`config.mk`:
```
export PLATFORM = asap7
export DESIGN_NAME = muldiv_sequencer_flat
export DESIGN_NICKNAME = d
export VERILOG_FILES = /design/src/rtl/muldiv_sequencer_if.sv /design/src/rtl/muldiv_sequencer.sv /design/src/flat_wrapper.sv
export SDC_FILE = /design/constraint.sdc
export NUM_CORES = 1
export LEC_CHECK = 0
export BUFFER_PORTS_ARGS = -buffer_cell BUFx2_ASAP7_75t_R
export CORE_UTILIZATION = 30
export CORNER = TC
export CTS_CLUSTER_SIZE = 8
export DETAILED_ROUTE_END_ITERATION = 7
export PLACE_DENSITY = 0.5
export SLEW_MARGIN = 25
export SYNTH_ARGS = -nofsm -noshare
export SYNTH_HDL_FRONTEND = slang
export SYNTH_SLANG_ARGS = --single-unit
```
`constraint.sdc`:
```
# times in ps, capacitances in fF
create_clock -name Clock -period 1590 [get_ports Clock]
set_input_delay 159 -clock Clock [delete_from_list [all_inputs] [get_ports Clock]]
set_output_delay 159 -clock Clock [all_outputs]
set_load 0.5 [all_outputs]
```
`src/rtl/muldiv_sequencer_if.sv`:
```
// Request/result bundle between the control unit (master) and the
// iterative multiply/divide engine (slave).
interface muldiv_sequencer_if #(
    parameter int WIDTH = 32
);
    // Handshake: Start is taken only while Busy=0, together with Op/A/B in
    // that same cycle. Busy stays high until the engine returns to idle.
    // Done pulses for one cycle, and Hi_out/Lo_out/Div_by_zero are valid
    // from that cycle on. Start is neither queued nor seen while Busy=1.
    logic             Start;
    logic             Op;
    logic [WIDTH-1:0] A;
    logic [WIDTH-1:0] B;
    logic             Busy;
    logic             Done;
    logic [WIDTH-1:0] Hi_out;
    logic [WIDTH-1:0] Lo_out;
    logic             Div_by_zero;

    modport master (
        output Start, Op, A, B,
        input  Busy, Done, Hi_out, Lo_out, Div_by_zero
    );

    modport slave (
        input  Start, Op, A, B,
        output Busy, Done, Hi_out, Lo_out, Div_by_zero
    );
endinterface

```
`src/rtl/muldiv_sequencer.sv`:
```
// Iterative signed multiply (radix-2 Booth) and divide (non-restoring) engine
// for MUL/DIV. Each takes one step per clock. Results land in Hi_out/Lo_out.
module muldiv_sequencer #(
    parameter int WIDTH = 32
) (
    input  logic                 Clock,
    input  logic                 Reset,
    muldiv_sequencer_if.slave    bus,
    output logic [2:0]           o_dbg_state
);
    localparam int CW = $clog2(WIDTH);

    typedef enum logic [2:0] {
        S_IDLE    = 3'd0,
        S_MUL_RUN = 3'd1,
        S_DIV_RUN = 3'd2,
        S_DIV_FIX = 3'd3,
        S_DONE    = 3'd4
    } state_t;

    state_t              r_state;
    state_t              w_next_state;
    logic [CW-1:0]       r_count;
    logic [WIDTH-1:0]    r_a;
    logic [WIDTH-1:0]    r_b;
    logic [WIDTH-1:0]    r_hi;
    logic [WIDTH-1:0]    r_lo;
    logic                r_dbz;

    // Booth accumulator: {upper (WIDTH+1), multiplier (WIDTH), q-1}.
    // The upper half carries one guard bit so that subtracting the most
    // negative multiplicand cannot overflow.
    logic [2*WIDTH+1:0]  r_acc;
    logic [WIDTH:0]      w_upper;
    logic [WIDTH:0]      w_mext;
    logic [2*WIDTH+1:0]  w_acc_next;

    // Non-restoring divider on magnitudes.
    logic [WIDTH:0]      r_rem;
    logic [WIDTH-1:0]    r_quo;
    logic [WIDTH-1:0]    r_dmag;
    logic [WIDTH:0]      w_dext;
    logic [WIDTH:0]      w_rem_sh;
    logic [WIDTH:0]      w_rem_next;
    logic [WIDTH-1:0]    w_quo_next;
    logic [WIDTH-1:0]    w_rem_fix;
    logic [WIDTH-1:0]    w_q_signed;
    logic [WIDTH-1:0]    w_r_signed;

    logic [WIDTH-1:0]    w_a_mag;
    logic [WIDTH-1:0]    w_b_mag;
    logic                w_last;

    assign w_a_mag = bus.A[WIDTH-1] ? (~bus.A + 1'b1) : bus.A;
    assign w_b_mag = bus.B[WIDTH-1] ? (~bus.B + 1'b1) : bus.B;
    assign w_last  = (r_count == CW'(WIDTH - 1));

    always_comb begin
        w_mext  = {r_a[WIDTH-1], r_a};
        w_upper = r_acc[2*WIDTH+1:WIDTH+1];
        case (r_acc[1:0])
            2'b01:   w_upper = w_upper + w_mext;
            2'b10:   w_upper = w_upper - w_mext;
            default: w_upper = r_acc[2*WIDTH+1:WIDTH+1];
        endcase
        w_acc_next = {w_upper[WIDTH], w_upper, r_acc[WIDTH:1]};
    end

    always_comb begin
        w_dext     = {1'b0, r_dmag};
        w_rem_sh   = {r_rem[WIDTH-1:0], r_quo[WIDTH-1]};
        w_rem_next = r_rem[WIDTH] ? (w_rem_sh + w_dext) : (w_rem_sh - w_dext);
        w_quo_next = {r_quo[WIDTH-2:0], ~w_rem_next[WIDTH]};
        // The final correction leaves the remainder in [0, |B|), so WIDTH bits suffice.
        w_rem_fix  = r_rem[WIDTH] ? (r_rem[WIDTH-1:0] + r_dmag) : r_rem[WIDTH-1:0];
        w_q_signed = (r_a[WIDTH-1] ^ r_b[WIDTH-1]) ? (~r_quo + 1'b1) : r_quo;
        w_r_signed = r_a[WIDTH-1] ? (~w_rem_fix + 1'b1) : w_rem_fix;
    end

    always_ff @(posedge Clock or posedge Reset) begin
        if (Reset) begin
            r_state <= S_IDLE;
        end else begin
            r_state <= w_next_state;
        end
    end

    // A zero divisor skips the iterations and takes the one-cycle fixup
    // path, so its result is ready one cycle after Start.
    always_comb begin
        w_next_state = r_state;
        bus.Busy     = (r_state != S_IDLE);
        bus.Done     = (r_state == S_DONE);
        case (r_state)
            S_IDLE: begin
                if (bus.Start) begin
                    if (!bus.Op)               w_next_state = S_MUL_RUN;
                    else if (bus.B == '0)      w_next_state = S_DIV_FIX;
                    else                       w_next_state = S_DIV_RUN;
                end
            end
            S_MUL_RUN: if (w_last) w_next_state = S_DONE;
            S_DIV_RUN: if (w_last) w_next_state = S_DIV_FIX;
            S_DIV_FIX: w_next_state = S_DONE;
            S_DONE:    w_next_state = S_IDLE;
            default:   w_next_state = S_IDLE;
        endcase
    end

    always_ff @(posedge Clock or posedge Reset) begin
        if (Reset) begin
            r_count <= '0;
            r_a     <= '0;
            r_b     <= '0;
            r_acc   <= '0;
            r_rem   <= '0;
            r_quo   <= '0;
            r_dmag  <= '0;
            r_hi    <= '0;
            r_lo    <= '0;
            r_dbz   <= 1'b0;
        end else begin
            case (r_state)
                S_IDLE: begin
                    if (bus.Start) begin
                        r_a     <= bus.A;
                        r_b     <= bus.B;
                        r_count <= '0;
                        r_acc   <= {{(WIDTH+1){1'b0}}, bus.B, 1'b0};
                        r_rem   <= '0;
                        r_quo   <= w_a_mag;
                        r_dmag  <= w_b_mag;
                    end
                end
                S_MUL_RUN: begin
                    r_acc   <= w_acc_next;
                    r_count <= w_last ? '0 : r_count + 1'b1;
                    if (w_last) begin
                        r_hi  <= w_acc_next[2*WIDTH:WIDTH+1];
                        r_lo  <= w_acc_next[WIDTH:1];
                        r_dbz <= 1'b0;
                    end
                end
                S_DIV_RUN: begin
                    r_rem   <= w_rem_next;
                    r_quo   <= w_quo_next;
                    r_count <= w_last ? '0 : r_count + 1'b1;
                end
                S_DIV_FIX: begin
                    if (r_b == '0) begin
                        r_hi  <= r_a;
                        r_lo  <= '1;
                        r_dbz <= 1'b1;
                    end else begin
                        r_hi  <= w_r_signed;
                        r_lo  <= w_q_signed;
                        r_dbz <= 1'b0;
                    end
                end
                default: begin
                end
            endcase
        end
    end

    assign bus.Hi_out      = r_hi;
    assign bus.Lo_out      = r_lo;
    assign bus.Div_by_zero = r_dbz;
    assign o_dbg_state     = r_state;
endmodule

```
`src/flat_wrapper.sv`:
```
// flat-port wrapper written by rule: the top's interface ports become plain ports
module muldiv_sequencer_flat 
#(
    parameter int WIDTH = 32
)
  (Clock, Reset, o_dbg_state, bus_Start, bus_Op, bus_A, bus_B, bus_Busy, bus_Done, bus_Hi_out, bus_Lo_out, bus_Div_by_zero);
  muldiv_sequencer_if #(.WIDTH(WIDTH)) bus_i ();
  input  logic Clock;
  input  logic Reset;
  output logic [2:0] o_dbg_state;
  input wire logic [$bits(bus_i.Start)-1:0] bus_Start;
  input wire logic [$bits(bus_i.Op)-1:0] bus_Op;
  input wire logic [$bits(bus_i.A)-1:0] bus_A;
  input wire logic [$bits(bus_i.B)-1:0] bus_B;
  output wire logic [$bits(bus_i.Busy)-1:0] bus_Busy;
  output wire logic [$bits(bus_i.Done)-1:0] bus_Done;
  output wire logic [$bits(bus_i.Hi_out)-1:0] bus_Hi_out;
  output wire logic [$bits(bus_i.Lo_out)-1:0] bus_Lo_out;
  output wire logic [$bits(bus_i.Div_by_zero)-1:0] bus_Div_by_zero;
  assign bus_i.Start = bus_Start;
  assign bus_i.Op = bus_Op;
  assign bus_i.A = bus_A;
  assign bus_i.B = bus_B;
  assign bus_Busy = bus_i.Busy;
  assign bus_Done = bus_i.Done;
  assign bus_Hi_out = bus_i.Hi_out;
  assign bus_Lo_out = bus_i.Lo_out;
  assign bus_Div_by_zero = bus_i.Div_by_zero;
  muldiv_sequencer #(.WIDTH(WIDTH)) u_core (.Clock(Clock), .Reset(Reset), .bus(bus_i), .o_dbg_state(o_dbg_state));
endmodule
```
* Yosys cells after proc, flatten, opt, wreduce, memory -nomap -nowiden
Index checks and enable logic that the tools add are counted.
** Word-level totals
- Word-level logic and storage cells :: 83
- Output and inout bits :: 70
- Input bits :: 68
- Register bits :: 300
** Operators by class
- Mux-type cells :: 31
- Reduce and logical (&&, ||, !) cells :: 15
- Add/sub/neg operators :: 10
- Eq/ne operators :: 10
- Bitwise logic cells :: 6
** Operator list (count)
- two-way mux 32 bit :: 10
- case mux 32 bit (2 select lines) :: 3
- case mux 33 bit (2 select lines) :: 2
- case mux 66 bit (2 select lines) :: 1
- adder 32 x 1 -> 32 bit, second input constant :: 4
- NOT 32 bit :: 4
- two-way mux 33 bit :: 2
- two-way mux 66 bit :: 1
- zero test 32 bit :: 2
- adder 33 x 32 -> 33 bit :: 1
- adder 33 bit :: 1
- subtractor 33 x 32 -> 33 bit :: 1
- subtractor 33 bit :: 1
- adder 32 bit :: 1
- two-way mux 3 bit :: 4
- case mux 3 bit (4 select lines) :: 1
- two-way mux 5 bit :: 2
- case mux 5 bit (2 select lines) :: 1
- AND reduction 2 bit :: 5
- nonzero test 2 bit :: 4
- equality test 3 x 2 -> 1 bit, second input constant :: 2
- adder 5 x 1 -> 5 bit, second input constant :: 1
- equality test 5 bit, second input constant :: 1
- != test 2 x 1 -> 1 bit, second input constant :: 2
- other kinds (13) :: 15

* Longest topological paths before layout
Gate-level depths: netlist of the first run.
- Word-level depth :: 7
- Gate-level depth with buffers :: 20
- Depth with buffers taken out :: 18

* Least setup slack after synthesis of the first run
OpenSTA, ideal clock, no wires.
- Path type :: input-to-reg
- From :: input bus_A[3]
- To :: register u_core.r_quo[30]
- Path slack :: 851.0 ps
- Cell stages on the path :: 14
- Library setup time :: 27.8 ps
- Required time :: 1562.2 ps
- Data arrival time :: 711.2 ps
- Buffers on the path :: 0
- Cell sequence :: OR4x1 -> OR3x1 -> OR4x1 -> OR4x1 -> OR3x1 -> OR5x1 -> OR5x1 -> OR3x1 -> OR4x1 -> OR4x1 -> AND2x2 -> XNOR2x1 -> AND3x1 -> AOI221x1
** On the way
- Cells in the longest elaborated chain, start to end :: 5
** Ends and longest elaborated chain
- from (decl) :: line flat_wrapper.sv:13 : input wire logic [$bits(bus_i.A)-1:0] bus_A;
- NOT 32 bit :: line muldiv_sequencer.sv:54 : assign w_a_mag = bus.A[WIDTH-1] ? (~bus.A + 1'b1) : bus.A;
- adder 32 x 1 -> 32 bit :: line muldiv_sequencer.sv:54
- two-way mux 32 bit :: line muldiv_sequencer.sv:54
- two-way mux 32 bit :: line muldiv_sequencer.sv:125 : if (bus.Start) begin
- case mux 32 bit (2 select lines) :: line muldiv_sequencer.sv:123 : case (r_state)
- to (signal assigned) :: line muldiv_sequencer.sv:131 : r_quo <= w_a_mag;
- to (signal assigned) :: line muldiv_sequencer.sv:146 : r_quo <= w_quo_next;
- to (decl) :: line muldiv_sequencer.sv:40 : logic [WIDTH-1:0] r_quo;
Every way passes these cells. The select of a mux whose other input is x is not followed.
A chain may end at the register's enable or synchronous reset.

* Worst setup path in the final report of the first run
- From :: register u_core.r_rem[32]
- To :: register u_core.r_rem[32]
** On the way
- Cells in the longest elaborated chain, start to end :: 2
** Ends and longest elaborated chain
- from (decl) :: line muldiv_sequencer.sv:39 : logic [WIDTH:0] r_rem;
- from (signal assigned) :: line muldiv_sequencer.sv:145 : r_rem <= w_rem_next;
- two-way mux 33 bit :: line muldiv_sequencer.sv:72 : w_rem_next = r_rem[WIDTH] ? (w_rem_sh + w_dext) : (w_rem_sh - w_dext);
- case mux 33 bit (2 select lines) :: line muldiv_sequencer.sv:123
Every way passes these cells.

==> summary.json, run 1 <==
{
  "outcome": {
    "status": "finished, final reports clean"
  },
  "layout": {
    "register_area_um2": 113,
    "post-route-util_pct": 32.8,
    "n_antenna_cell": 0,
    "final_layout_size_suffix_gt1_share_pct": 38.0,
    "layout-area-overhead-vs-synth_pct": 8.50,
    "multi_input_comb_area_um2": 268,
    "fillCellCount": 6541,
    "final_nets": 3478,
    "final_design_area_no_fill_um2": 443
  },
  "clock_network": {
    "cts.htree.levels": 2,
    "cts_tree": "built",
    "cts.repair.resized": 0,
    "cts_buffers": 43,
    "clock_tree.root_cell": "BUFx8",
    "cts-hold-fix-buffers": 0,
    "insertion_delay_ps": 105,
    "clk_path_buf_depth": 3,
    "clkSlewWorstSetupHoldPaths_ps": 12,
    "clkSinkCount": 298,
    "cts_setup_buffers": 0
  },
  "global_route": {
    "global_route.usage.total_pct": 9.22,
    "grt_max_degree": 121,
    "globalRoute.totalOverflow": 0,
    "wire_length_of_the_first_global_routing_pass_um": 17200,
    "number_of_global_route_vias_before_repair": 26500
  },
  "power": {
    "ir_drop_uv": 2170,
    "power.leakage_nw": 316,
    "cell_pwr_density_nw_per_um2": 6470,
    "report.power.total_w": 0.00286
  },
  "sta": {
    "worst-slew-pin-transition_ps": 225,
    "rsz_0062_raised_after_global_routing": "no",
    "timing.max_slew.rel_slack_pct": 29.7,
    "finalCriticalPeriod_ps": 818,
    "fin_setup_tns_ps": 0,
    "final_max_slew_viol_count": 0,
    "fmaxAchievable_ghz": 1.22,
    "postLayoutSetupSlackWorst_ps": 772,
    "skew_ps": 15.7,
    "final.period_utilization_pct": 51.4,
    "setup_viol_count_final": 0,
    "final_hold_viol_count": 0
  },
  "floorplanning": {
    "chipHeight_um": 38.9,
    "floorplan_die_width_um": 38.9,
    "io_pins": 138,
    "floorplan.die_area_um2": 1510,
    "initial_utilization_pct": 30.2,
    "floorplan.core_area_um2": 1350,
    "rows": 136
  },
  "yosys": {
    "synth_area_per_cell_um2": 0.130,
    "proportion_of_register_bits_with_asynchronous_set_or_reset_after_synthesis_pct": 100,
    "total_of_flip_flops_plus_latches_after_synthesis": 298,
    "yosys.cell_types.count": 40,
    "seq_area_frac_synth_pct": 27.7,
    "cell_area_after_synthesis_um2": 408,
    "synthesis.yosys.warnings": 1,
    "synthCells": 3132,
    "synth_ff_type": "DFFASRHQNx1"
  },
  "hold_path": {
    "hold_path_class": "flop to flop"
  },
  "critical_path": {
    "r2r_slack_ps": 772,
    "r2r_cell_count": 16,
    "critPathMostFrequentCell": "OA21x2",
    "worst_r2r_endpoint": "u_core.r_rem[32]",
    "required_time_at_the_endpoint_of_the_critical_path_ps": 1674,
    "arrival_ps": 901,
    "worstSetupPathType": "flop to flop",
    "cp-start-kind": "flop",
    "crit_start": "u_core.r_rem[32]",
    "timing.critical_path.to_type": "flop",
    "worstPathMaxFanout": 55,
    "critical-path-slowest-cell": "INVx2",
    "worstPathCellList": "BUFx6f, INVx2, BUFx3, AO31x2, XNOR2x2, OR2x2, OA21x2, OA21x2, OA31x2, OA31x2, OA21x2, OA211x2, OAI21x1, AND5x1, OR3x1, OA21x2",
    "cp-endpoint": "u_core.r_rem[32]",
    "r2r-start": "u_core.r_rem[32]",
    "critical-path-max-stage-delay_ps": 104
  },
  "routing": {
    "detail_route.wl_per_cell_um": 3.23,
    "route.m3.wl_um": 5640,
    "drt-m2-wl_um": 5250,
    "dr_drc_count": 0,
    "wirelength_um": 12100,
    "m4WireLength_um": 872,
    "postRouteAntennaNets": 0,
    "first_pass_iters": 4,
    "route.vias.total": 31500,
    "route.detailed.vias_per_inst": 8.40,
    "detail_route.iter0.violations": 647
  },
  "flow_run": {
    "max-cap-violations": 0
  },
  "placement": {
    "dp_slack_ps": 799,
    "dp.final_hpwl_um": 8880,
    "buffer_ports.inserted": 137,
    "globalplace.congestion": 0.585,
    "dpl_cell_area_um2": 427
  }
}
## per-stage QoR
step | hold WS (ps) | cells
global placement | 56.9 | 3698
finish | 56.1 | 3750
CTS | 56.9 | 3745
detailed placement | 56.8 | 3698
floorplan | 54.8 | 3429
global route | 57.9 | 3750
## how the worst min path moves through the flow
stage / startpoint / endpoint / slack (ps) / depth (start not counted)
4_1_cts: u_core.bus.Lo_out[10] / u_core.bus.Lo_out[10] / 57 / 1
2_1_floorplan: u_core.bus.Lo_out[10] / u_core.bus.Lo_out[10] / 55 / 1
6_report: u_core.bus.Lo_out[13] / u_core.bus.Lo_out[13] / 56 / 1
3_5_place_dp: u_core.bus.Lo_out[1] / u_core.bus.Lo_out[1] / 57 / 1
5_1_grt: u_core.bus.Lo_out[10] / u_core.bus.Lo_out[10] / 58 / 1
3_3_place_gp: u_core.bus.Lo_out[5] / u_core.bus.Lo_out[5] / 57 / 1
## logic make-up after synthesis
family                     count (synthesis)  share of synthesized area, %
adders and majority gates                 72                          2.37
xor gates and xnor gates                 368                          14.5
and+or+nand+nor                          966                          21.5
DFF                                      298                          27.7
AOI/OAI and AO/OA                        955                          27.3
other                                      1                        0.0107
buffers and inverters                    472                          6.73
## Yosys cell counts (76+ instances only)
library cell,number,area share [%]
AND2x2,143,3.1
AND3x1,157,3.4
AO21x1,210,4.5
AO221x1,76,2.7
BUFx2,234,4.2
DFFASRHQNx1,298,28
INVx1,238,2.6
NAND2x1,237,5.1
OA21x2,255,6.4
OAI21x1,95,2.7
OR2x2,114,2.4
OR3x1,116,2.5
XNOR2x2,263,10
XOR2x2,104,4.1
## flip-flops by register name (all words and copies together), names as in the netlist
| register | count |
|---|---|
| u_core.bus.Hi_out | 32 |
| u_core.r_acc | 65 |
| u_core.bus.Lo_out | 32 |
| u_core.r_rem | 33 |
| u_core.r_a | 32 |
| u_core.r_quo | 32 |
| u_core.bus.Div_by_zero | 1 |
| u_core.r_b | 31 |
| u_core.r_dmag | 32 |
| u_core.r_count | 5 |
| u_core.o_dbg_state | 3 |
## critical path: cells and delay by family, from the launching register on
| family | cells | cell delay (ps) |
|---|---|---|
| AOI/OAI and AO/OA | 9 | 294 |
| xor gates and xnor gates | 1 | 39 |
| buffers and inverters | 3 | 213 |
| DFF | 1 | 59 |
| and+or+nand+nor | 3 | 108 |
## routing by layer
metal / track usage [%] / share of wire [%] / vias up
M2: 23.6 / 43 / 18500
M5: 1.81 / 2.8 / 2
M4: 1.92 / 7.2 / 214
M3: 17.7 / 47 / 1545
M7: 0 / 0 / -
M6: 0 / 0 / 0
M1: - / - / 11200
## power breakdown
group | leakage [nW] | total [W] | internal (W) | switching (W)
sequential | 52.3 | 0.000563 | 0.000374 | 0.000189
combinational | 242 | 0.00201 | 0.00106 | 0.000957
clock | 21.8 | 0.000286 | 0.000176 | 0.000109
## cell usage in the layout (no fill, tap or decap), types with 18 or more instances in the layout
master and n:
AND2x2 143, AND3x1 157, AND4x1 46, AND5x1 19, AO21x1 209, AO221x1 76, AO32x1 50, AOI211x1 18
AOI21x1 65, BUFx16f 40, BUFx2 137, BUFx3 20, DFFASRHQNx1 298, INVx1 235, MAJx2 69, NAND2x1 237
NOR2x1 75, OA211x2 75, OA21x2 255, OAI21x1 95, OAI22x1 34, OR2x2 114, OR3x1 116, OR4x1 31
TIEHIx1 298, XNOR2x2 263, XOR2x2 104
## final cells by class
| type | count | share of cell area [%] |
|---|---|---|
| tie | 298 | 2.94 |
| multi-input combinational | 2361 | 60.5 |
| sequential | 298 | 25.5 |
| inverter | 238 | 2.37 |
| clock inverter | 4 | 0.267 |
| clock buffer | 43 | 2.95 |
| timing repair buffer | 167 | 3.27 |
| tap | 341 | 2.25 |
Note: power is estimated with default switching activity, not from simulation.
==> inputs of run 2 (changes only) <==
- ABC_AREA: unset -> 1
- PLACE_DENSITY: 0.5 -> 0.52
- clock period: 1590 -> 650 ps (I/O delays scaled with it)
==> run 2 against run 1 <==
Compared with the run above: sequential power is 120% higher; global-route usage grew 0.18 points; sequential share of layout area decreased by 1.5 points; die area increased by 4.7%; cell area up 6.5%; largest cell class unchanged.
==> summary.json, run 2 <==
{
  "yosys": {
    "synth_top_area_share": {"value": 26.4, "unit": "%", "change": "-1.3 points"},
    "synthTopCellsByCount": "INVx1 (571), NAND2x1 (384), NOR2x1 (384)",
    "yosys.cell_count.top_type": "INVx1",
    "synthCells": {"value": 3637, "change": "+16%"},
    "seq_area_frac_synth": {"value": 26.4, "unit": "%", "change": "-1.3 points"},
    "synth_ff_type": "DFFASRHQNx1",
    "post-synth-top-area-cell": "DFFASRHQNx1",
    "proportion_of_register_bits_with_asynchronous_set_or_reset_after_synthesis": {"value": 100, "unit": "%", "change": "unchanged"},
    "cell_area_after_synthesis": {"value": 428, "unit": "µm²", "change": "+4.9%"},
    "total_of_flip_flops_plus_latches_after_synthesis": {"value": 298, "change": "unchanged"},
    "yosys.cell_types.count": {"value": 43, "change": "+7.5%"},
    "netlist_top_cells_area": "DFFASRHQNx1 (26%), OAI21x1 (8.1%), NAND2x1 (7.8%), NOR2x1 (7.8%), AOI21x1 (7.4%)",
    "synth_area_per_cell": {"value": 0.118, "unit": "µm²", "change": "-9.6%"},
    "synthesis.yosys.warnings": {"value": 1, "change": "unchanged"}
  },
  "layout": {
    "n_antenna_cell": {"value": 0, "change": "unchanged"},
    "top_register": "u_core.r_acc",
    "largestRegisters": "u_core.r_acc x65, u_core.r_rem x33",
    "most_frequent_cells_in_the_layout": "INVx1 (565), NOR2x1 (384), NAND2x1 (384)",
    "mostFrequentLayoutCell": "INVx1",
    "layout-area-overhead-vs-synth_pct": 10.1,
    "final_nets": {"value": 4093, "change": "+18%"},
    "fin_cells": {"value": 4372, "change": "+17%"},
    "register_area": {"value": 113, "unit": "µm²", "change": "unchanged"},
    "post-route-util": {"value": 33.3, "unit": "%", "change": "+0.53 points"},
    "final_layout_size_suffix_gt1_share": {"value": 19.9, "unit": "%", "change": "-18 points"},
    "multi_input_comb_area": {"value": 277, "unit": "µm²", "change": "+3.4%"},
    "largest_register_ffs": {"value": 65, "change": "unchanged"},
    "fillCellCount": {"value": 7127, "change": "+9.0%"}
  },
  "global_route": {
    "number_of_global_route_vias_before_repair": {"value": 28800, "change": "+8.5%"},
    "global_route.usage.total": {"value": 9.40, "unit": "%", "change": "+0.18 points"},
    "globalRoute.totalOverflow": {"value": 0, "change": "unchanged"},
    "wire_length_of_the_first_global_routing_pass": {"value": 18200, "unit": "µm", "change": "+5.4%"},
    "grt_max_degree": {"value": 103, "change": "-15%"}
  },
  "routing": {
    "detail_route.wl_per_cell": {"value": 2.90, "unit": "µm", "change": "-10%"},
    "dr_drc_count": {"value": 0, "change": "unchanged"},
    "postRouteAntennaNets": {"value": 0, "change": "unchanged"},
    "detail_route.iter0.violations": {"value": 664, "change": "+2.6%"},
    "first_pass_iters": {"value": 5, "change": "+1"},
    "route.detailed.vias_per_inst": {"value": 7.60, "change": "-9.5%"},
    "route.vias.total": {"value": 33200, "change": "+5.5%"},
    "route.m3.wl": {"value": 6170, "unit": "µm", "change": "+9.3%"},
    "wirelength": {"value": 12700, "unit": "µm", "change": "+4.6%"},
    "m4WireLength": {"value": 950, "unit": "µm", "change": "+8.9%"},
    "drt-m2-wl": {"value": 5330, "unit": "µm", "change": "+1.6%"},
    "routed.top_layer": "M5"
  },
  "critical_path": {
    "timing.critical_path.to_type": "flop",
    "crit_start": "u_core.r_a[2]",
    "r2r_slack": {"value": 58, "unit": "ps", "change": "-714 ps"},
    "worst_r2r_endpoint": "u_core.bus.Hi_out[22]",
    "r2r-start": "u_core.r_a[2]",
    "r2r_cell_count": {"value": 17, "change": "+1"},
    "worstPathMaxFanout": {"value": 7, "change": "-87%"},
    "worstSetupPathType": "flop to flop",
    "cp-start-kind": "flop",
    "cp-endpoint": "u_core.bus.Hi_out[22]",
    "required_time_at_the_endpoint_of_the_critical_path": {"value": 728, "unit": "ps", "change": "-946 ps"},
    "arrival": {"value": 670, "unit": "ps", "change": "-232 ps"}
  },
  "sta": {
    "final_hold_viol_count": {"value": 0, "change": "unchanged"},
    "timing.max_slew.rel_slack": {"value": 25.1, "unit": "%", "change": "-4.6 points"},
    "finalCriticalPeriod": {"value": 592, "unit": "ps", "change": "-226 ps"},
    "skew": {"value": 12.5, "unit": "ps", "change": "-3.25 ps"},
    "final_max_slew_viol_count": {"value": 0, "change": "unchanged"},
    "fmaxAchievable": {"value": 1.69, "unit": "GHz", "change": "+38%"},
    "worst-slew-pin-transition": {"value": 240, "unit": "ps", "change": "+14.8 ps"},
    "final.period_utilization": {"value": 91.1, "unit": "%", "change": "+40 points"},
    "fin_setup_tns": {"value": 0, "unit": "ps", "change": "unchanged"},
    "setup_viol_count_final": {"value": 0, "change": "unchanged"},
    "rsz_0062_raised_after_global_routing": "no"
  },
  "placement": {
    "numPlacedInstances": {"value": 4288, "change": "+16%"},
    "buffer_ports.inserted": {"value": 137, "change": "unchanged"},
    "globalplace.congestion": {"value": 0.584, "change": "-0.14%"},
    "dp.final_hpwl": {"value": 10000, "unit": "µm", "change": "+13%"}
  },
  "hold_path": {
    "hold_path_class": "input port to flop",
    "whs_path_depth": {"value": 3, "change": "+2"},
    "worst_hold_startpoint": "bus_B[25]"
  },
  "power": {
    "cell_pwr_density": {"value": 14500, "unit": "nW/µm²", "change": "+120%"},
    "ir_drop": {"value": 4430, "unit": "µV", "change": "+100%"},
    "power.leakage": {"value": 324, "unit": "nW", "change": "+2.5%"}
  },
  "floorplanning": {
    "rows": {"value": 139, "change": "+2.2%"},
    "floorplan.die_area": {"value": 1580, "unit": "µm²", "change": "+4.7%"},
    "floorplan_die_width": {"value": 39.8, "unit": "µm", "change": "+2.3%"},
    "floorplan.core_area": {"value": 1420, "unit": "µm²", "change": "+4.8%"},
    "chipHeight": {"value": 39.8, "unit": "µm", "change": "+2.3%"},
    "io_pins": {"value": 138, "change": "unchanged"},
    "initial_utilization": {"value": 30.2, "unit": "%", "change": "+0.056 points"}
  },
  "clock_network": {
    "cts_buffers": {"value": 43, "change": "unchanged"},
    "cts.htree.levels": {"value": 2, "change": "unchanged"},
    "clk_path_buf_depth": {"value": 3, "change": "unchanged"},
    "cts_tree": "built",
    "cts.repair.resized": {"value": 0, "change": "unchanged"},
    "cts_setup_buffers": {"value": 0, "change": "unchanged"},
    "clock_tree.root_cell": "BUFx8",
    "clkSlewWorstSetupHoldPaths": {"value": 11, "unit": "ps", "change": "-2 ps"},
    "insertion_delay": {"value": 105, "unit": "ps", "change": "about the same"},
    "cts-hold-fix-buffers": {"value": 34, "change": "+34"},
    "clkSinkCount": {"value": 298, "change": "unchanged"}
  },
  "flow_run": {
    "max-cap-violations": {"value": 0, "change": "unchanged"}
  },
  "outcome": {
    "status": "finished, final reports clean"
  }
}
run 2: cells by family (layout without fill, tap and decap cells):
logic type / count (synthesis) / after routing / synth area share [%]
xor gates and xnor gates: 225 / 225 / 8.42
DFF: 298 / 298 / 26.4
other: 1 / 298 / 0.0102
AOI/OAI and AO/OA: 1126 / 1126 / 29.3
adders and majority gates: 8 / 8 / 0.296
and+or+nand+nor: 1227 / 1227 / 26.6
buffers and inverters: 752 / 842 / 8.97
run 2: cell type report:
| class | instances | area share, % |
|---|---|---|
| clock inverters | 4 | 0.325 |
| clock buffers | 43 | 2.77 |
| repair buffers | 222 | 3.92 |
| well taps | 348 | 2.15 |
| multi-input cells | 2586 | 58.7 |
| tie cells | 298 | 2.76 |
| inverters | 573 | 5.36 |
| flip-flops and latches | 298 | 24.0 |
run 2: layer usage:
layer | global-route usage (%) | up-vias
M7 | 0 | -
M6 | 0 | 0
M5 | 1.09 | 0
M4 | 1.62 | 162
M3 | 19.2 | 1575
M2 | 23.7 | 19100
M1 | - | 12300
run 2: per-stage QoR:
| stage | hold WS (ps) | cell area, µm² | total power, W | setup WS [ps] |
|---|---|---|---|---|
| after floorplan | 54.8 | 441 | 0.00544 | 118 |
| after CTS | 0.139 | 470 | 0.00684 | 62.6 |
| after global placement | 57.2 | 453 | 0.00610 | 73.8 |
| final | 8.28 | 471 | 0.00683 | 58.0 |
| after detailed placement | 57.9 | 453 | 0.00611 | 68.1 |
| after global routing | 0.713 | 471 | 0.00712 | 35.8 |
run 2: worst max-delay path, stage by stage, from the launching register on:
cell,delay [ps]
DFFASRHQNx1,88
NAND2x1,44
NOR3x1,54
NAND2x1,27
OAI21x1,30
NAND2x1,28
NAND2x1,14
AOI21x1,24
NOR2x1,38
NAND2x1,31
NOR2x1,24
AND2x2,29
NAND2x2,17
NAND2x1,18
XOR2x2,30
OA21x2,29
NOR2x1,12
OA21x2,23
run 2: report_power, final:
| group | internal, W | leakage, nW | switching [W] |
|---|---|---|---|
| Sequential | 0.000884 | 49.6 | 0.000351 |
| Clock | 0.000435 | 22.1 | 0.000275 |
| Combinational | 0.00204 | 252 | 0.00285 |
| Total | 0.00336 | 324 | 0.00348 |
run 2: worst min-delay path by stage:
stage | end | slack, ps
after global routing | u_core.r_a[30] | 0.7
after global placement | u_core.bus.Lo_out[3] | 57
final | u_core.r_b[25] | 8
after detailed placement | u_core.bus.Lo_out[3] | 58
after floorplan | u_core.bus.Lo_out[25] | 55
after CTS | u_core.r_a[30] | 0.1
==> inputs of run 3 (changes only) <==
- CORE_UTILIZATION: 30 -> 45
- PLACE_DENSITY: 0.52 -> 0.69
==> run 3 against run 2 <==
Compared with the run above: wire length fell by 12%; worst setup slack got worse by 7.6 ps; largest power group unchanged; critical endpoint is now u_core.bus.Hi_out[21]; sequential cell count is the same; clock skew increased by 2.0 ps; hold slack worse by 0.77 ps; cell count fell by 1.9%; critical path depth grew 1; critical path type unchanged; register-to-register slack got worse by 8 ps.
==> summary.json, run 3 (synthesis gave the netlist of run 2 again) <==
{
  "critical_path": {
    "worstSetupPathType": "flop to flop",
    "r2r_cell_count": {"value": 18, "change": "+1"},
    "worstPathMaxFanout": {"value": 10, "change": "+3"},
    "cp-start-kind": "flop",
    "worstPathCellList": "NAND2x2, NOR2x2, NAND3x2, NOR2x2, AOI21x1, NAND2x1, AOI21x1, NOR2x1, OAI21x1, NOR2x1, NAND3x1, NOR2x1, INVx1, AND3x1, OAI21x1, NAND2x1, AOI21x1, AOI21x1",
    "critPathMostFrequentCell": "AOI21x1",
    "critical-path-slowest-cell": "DFFASRHQNx1",
    "timing.critical_path.to_type": "flop",
    "arrival": {"value": 672, "unit": "ps", "change": "+2 ps"},
    "critical-path-max-stage-delay": {"value": 89, "unit": "ps", "change": "+2 ps"},
    "required_time_at_the_endpoint_of_the_critical_path": {"value": 722, "unit": "ps", "change": "-6 ps"}
  },
  "placement": {
    "globalplace.congestion": {"value": 0.612, "change": "+4.8%"},
    "buffer_ports.inserted": {"value": 137, "change": "unchanged"},
    "dp.final_hpwl": {"value": 8840, "unit": "µm", "change": "-12%"},
    "numPlacedInstances": {"value": 4216, "change": "-1.7%"}
  },
  "clock_network": {
    "cts_tree": "built",
    "clock_tree.root_cell": "BUFx8",
    "insertion_delay": {"value": 105, "unit": "ps", "change": "about the same"},
    "clkSinkCount": {"value": 298, "change": "unchanged"},
    "cts.htree.levels": {"value": 2, "change": "unchanged"},
    "clk_path_buf_depth": {"value": 3, "change": "unchanged"},
    "cts_setup_buffers": {"value": 0, "change": "unchanged"},
    "cts_buffers": {"value": 43, "change": "unchanged"},
    "clkSlewWorstSetupHoldPaths": {"value": 11, "unit": "ps", "change": "about the same"}
  },
  "routing": {
    "dr_drc_count": {"value": 0, "change": "unchanged"},
    "wirelength": {"value": 11100, "unit": "µm", "change": "-12%"},
    "postRouteAntennaNets": {"value": 0, "change": "unchanged"},
    "drt-m2-wl": {"value": 4160, "unit": "µm", "change": "-22%"},
    "route.vias.total": {"value": 32900, "change": "-0.92%"},
    "m4WireLength": {"value": 1410, "unit": "µm", "change": "+49%"},
    "detail_route.wl_per_cell": {"value": 2.59, "unit": "µm", "change": "-10%"},
    "first_pass_iters": {"value": 4, "change": "-1"},
    "route.detailed.vias_per_inst": {"value": 7.68, "change": "+1.0%"},
    "route.m3.wl": {"value": 5280, "unit": "µm", "change": "-14%"},
    "detail_route.iter0.violations": {"value": 620, "change": "-6.6%"}
  },
  "floorplanning": {
    "chipHeight": {"value": 32.9, "unit": "µm", "change": "-17%"},
    "floorplan.die_area": {"value": 1080, "unit": "µm²", "change": "-32%"},
    "floorplan.core_area": {"value": 939, "unit": "µm²", "change": "-34%"},
    "rows": {"value": 113, "change": "-19%"},
    "floorplan_die_width": {"value": 32.9, "unit": "µm", "change": "-17%"},
    "initial_utilization": {"value": 45.6, "unit": "%", "change": "+15 points"},
    "io_pins": {"value": 138, "change": "unchanged"}
  },
  "sta": {
    "final_hold_viol_count": {"value": 0, "change": "unchanged"},
    "fin_setup_tns": {"value": 0, "unit": "ps", "change": "unchanged"},
    "skew": {"value": 14.4, "unit": "ps", "change": "+1.98 ps"},
    "setup_viol_count_final": {"value": 0, "change": "unchanged"},
    "timing.max_slew.rel_slack": {"value": 35.2, "unit": "%", "change": "+10 points"},
    "worst-slew-pin-transition": {"value": 207, "unit": "ps", "change": "-32.5 ps"},
    "rsz_0062_raised_after_global_routing": "no",
    "fmaxAchievable": {"value": 1.67, "unit": "GHz", "change": "-1.3%"},
    "final_max_slew_viol_count": {"value": 0, "change": "unchanged"},
    "final.period_utilization": {"value": 92.2, "unit": "%", "change": "+1.2 points"},
    "fin_worst_hold_slack": {"value": 7.50, "unit": "ps", "change": "-0.773 ps"},
    "finalCriticalPeriod": {"value": 600, "unit": "ps", "change": "+7.59 ps"}
  },
  "layout": {
    "final_nets": {"value": 4074, "change": "-0.46%"},
    "largest_register_ffs": {"value": 65, "change": "unchanged"},
    "most_frequent_cells_in_the_layout": "INVx1 (565), NOR2x1 (384), NAND2x1 (384)",
    "layout-area-overhead-vs-synth_pct": 9.29,
    "largestRegisters": "u_core.r_acc x65, u_core.r_rem x33",
    "top_register": "u_core.r_acc",
    "fin_cells": {"value": 4288, "change": "-1.9%"},
    "fillCellCount": {"value": 5050, "change": "-29%"},
    "register_area": {"value": 113, "unit": "µm²", "change": "unchanged"},
    "final_layout_size_suffix_gt1_share": {"value": 19.5, "unit": "%", "change": "-0.38 points"},
    "n_antenna_cell": {"value": 0, "change": "unchanged"},
    "multi_input_comb_area": {"value": 277, "unit": "µm²", "change": "unchanged"},
    "mostFrequentLayoutCell": "INVx1"
  },
  "flow_run": {
    "max-cap-violations": {"value": 0, "change": "unchanged"}
  },
  "global_route": {
    "grt_max_degree": {"value": 116, "change": "+13%"},
    "globalRoute.totalOverflow": {"value": 0, "change": "unchanged"},
    "global_route.usage.total": {"value": 12.2, "unit": "%", "change": "+2.8 points"},
    "wire_length_of_the_first_global_routing_pass": {"value": 16500, "unit": "µm", "change": "-9.3%"},
    "number_of_global_route_vias_before_repair": {"value": 28700, "change": "-0.28%"}
  },
  "power": {
    "power.leakage": {"value": 322, "unit": "nW", "change": "-0.46%"},
    "cell_pwr_density": {"value": 14400, "unit": "nW/µm²", "change": "-0.37%"},
    "ir_drop": {"value": 4810, "unit": "µV", "change": "+8.8%"}
  },
  "outcome": {
    "status": "finished, final reports clean"
  },
  "hold_path": {
    "whs_path_depth": {"value": 3, "change": "unchanged"},
    "hold_path_class": "input port to flop"
  }
}
==> run 3: final timing paths <==
path / startpoint / slack (ps) / endpoint
max in group asynchronous: Reset / 464 / u_core.o_dbg_state[0]
worst min register to register: u_core.bus.Lo_out[0] / 57 / u_core.bus.Lo_out[0]
worst max register to register: u_core.r_a[0] / 50 / u_core.bus.Hi_out[21]
min in group asynchronous: Reset / 15 / u_core.bus.Hi_out[15]
worst max-delay path: u_core.r_a[0] / 50 / u_core.bus.Hi_out[21]
worst min-delay path: bus_A[18] / 8 / u_core.r_quo[18]
==> run 3: worst max-delay path: cells and delay by family, from the launching register on <==
family | cells | cell delay [ps]
AOI/OAI and AO/OA | 6 | 121
buffers and inverters | 1 | 20
and+or+nand+nor | 11 | 333
DFF | 1 | 89
==> run 3: metal layers <==
| layer | share of wire, % | up-vias | global-route usage, % |
|---|---|---|---|
| M4 | 13 | 183 | 3.23 |
| M1 | - | 12300 | - |
| M7 | 0 | - | 0 |
| M6 | 0.027 | 0 | 0 |
| M3 | 48 | 2089 | 24.1 |
| M2 | 37 | 18300 | 30.0 |
| M5 | 2.4 | 4 | 1.86 |
==> run 3: stage by stage <==
step / power [W] / instance area (µm²) / setup slack, ps / util, %
final: 0.00676 / 468 / 50.4 / 49.9
after global routing: 0.00703 / 468 / 24.4 / 49.9
after CTS: 0.00673 / 466 / 56.0 / 49.7
after detailed placement: 0.00602 / 450 / 59.4 / 48.0
after global placement: 0.00599 / 450 / 67.8 / 48.0
after floorplan: 0.00544 / 441 / 118 / -
==> run 3: timing repair <==
action                    in CTS  in global routing
hold buffers                  18                  1
hold endpoints to repair      63                  1
gates resized for setup        0                  0
==> run 3: where the power goes <==
group | switching [W] | internal [W] | total, W | leakage, nW
logic | 0.00280 | 0.00203 | 0.00482 | 251
clock network | 0.000266 | 0.000435 | 0.000701 | 22.1
registers | 0.000355 | 0.000884 | 0.00124 | 49.6
total | 0.00342 | 0.00334 | 0.00676 | 322
==> run 3: final cells by class <==
class	count	area share [%]
clock buffers	43	2.79
clock inverters	4	0.327
repair buffers	203	3.66
tie cells	298	2.78
multi-input cells	2586	59.2
well taps	283	1.76
inverters	573	5.40
flip-flops and latches	298	24.1
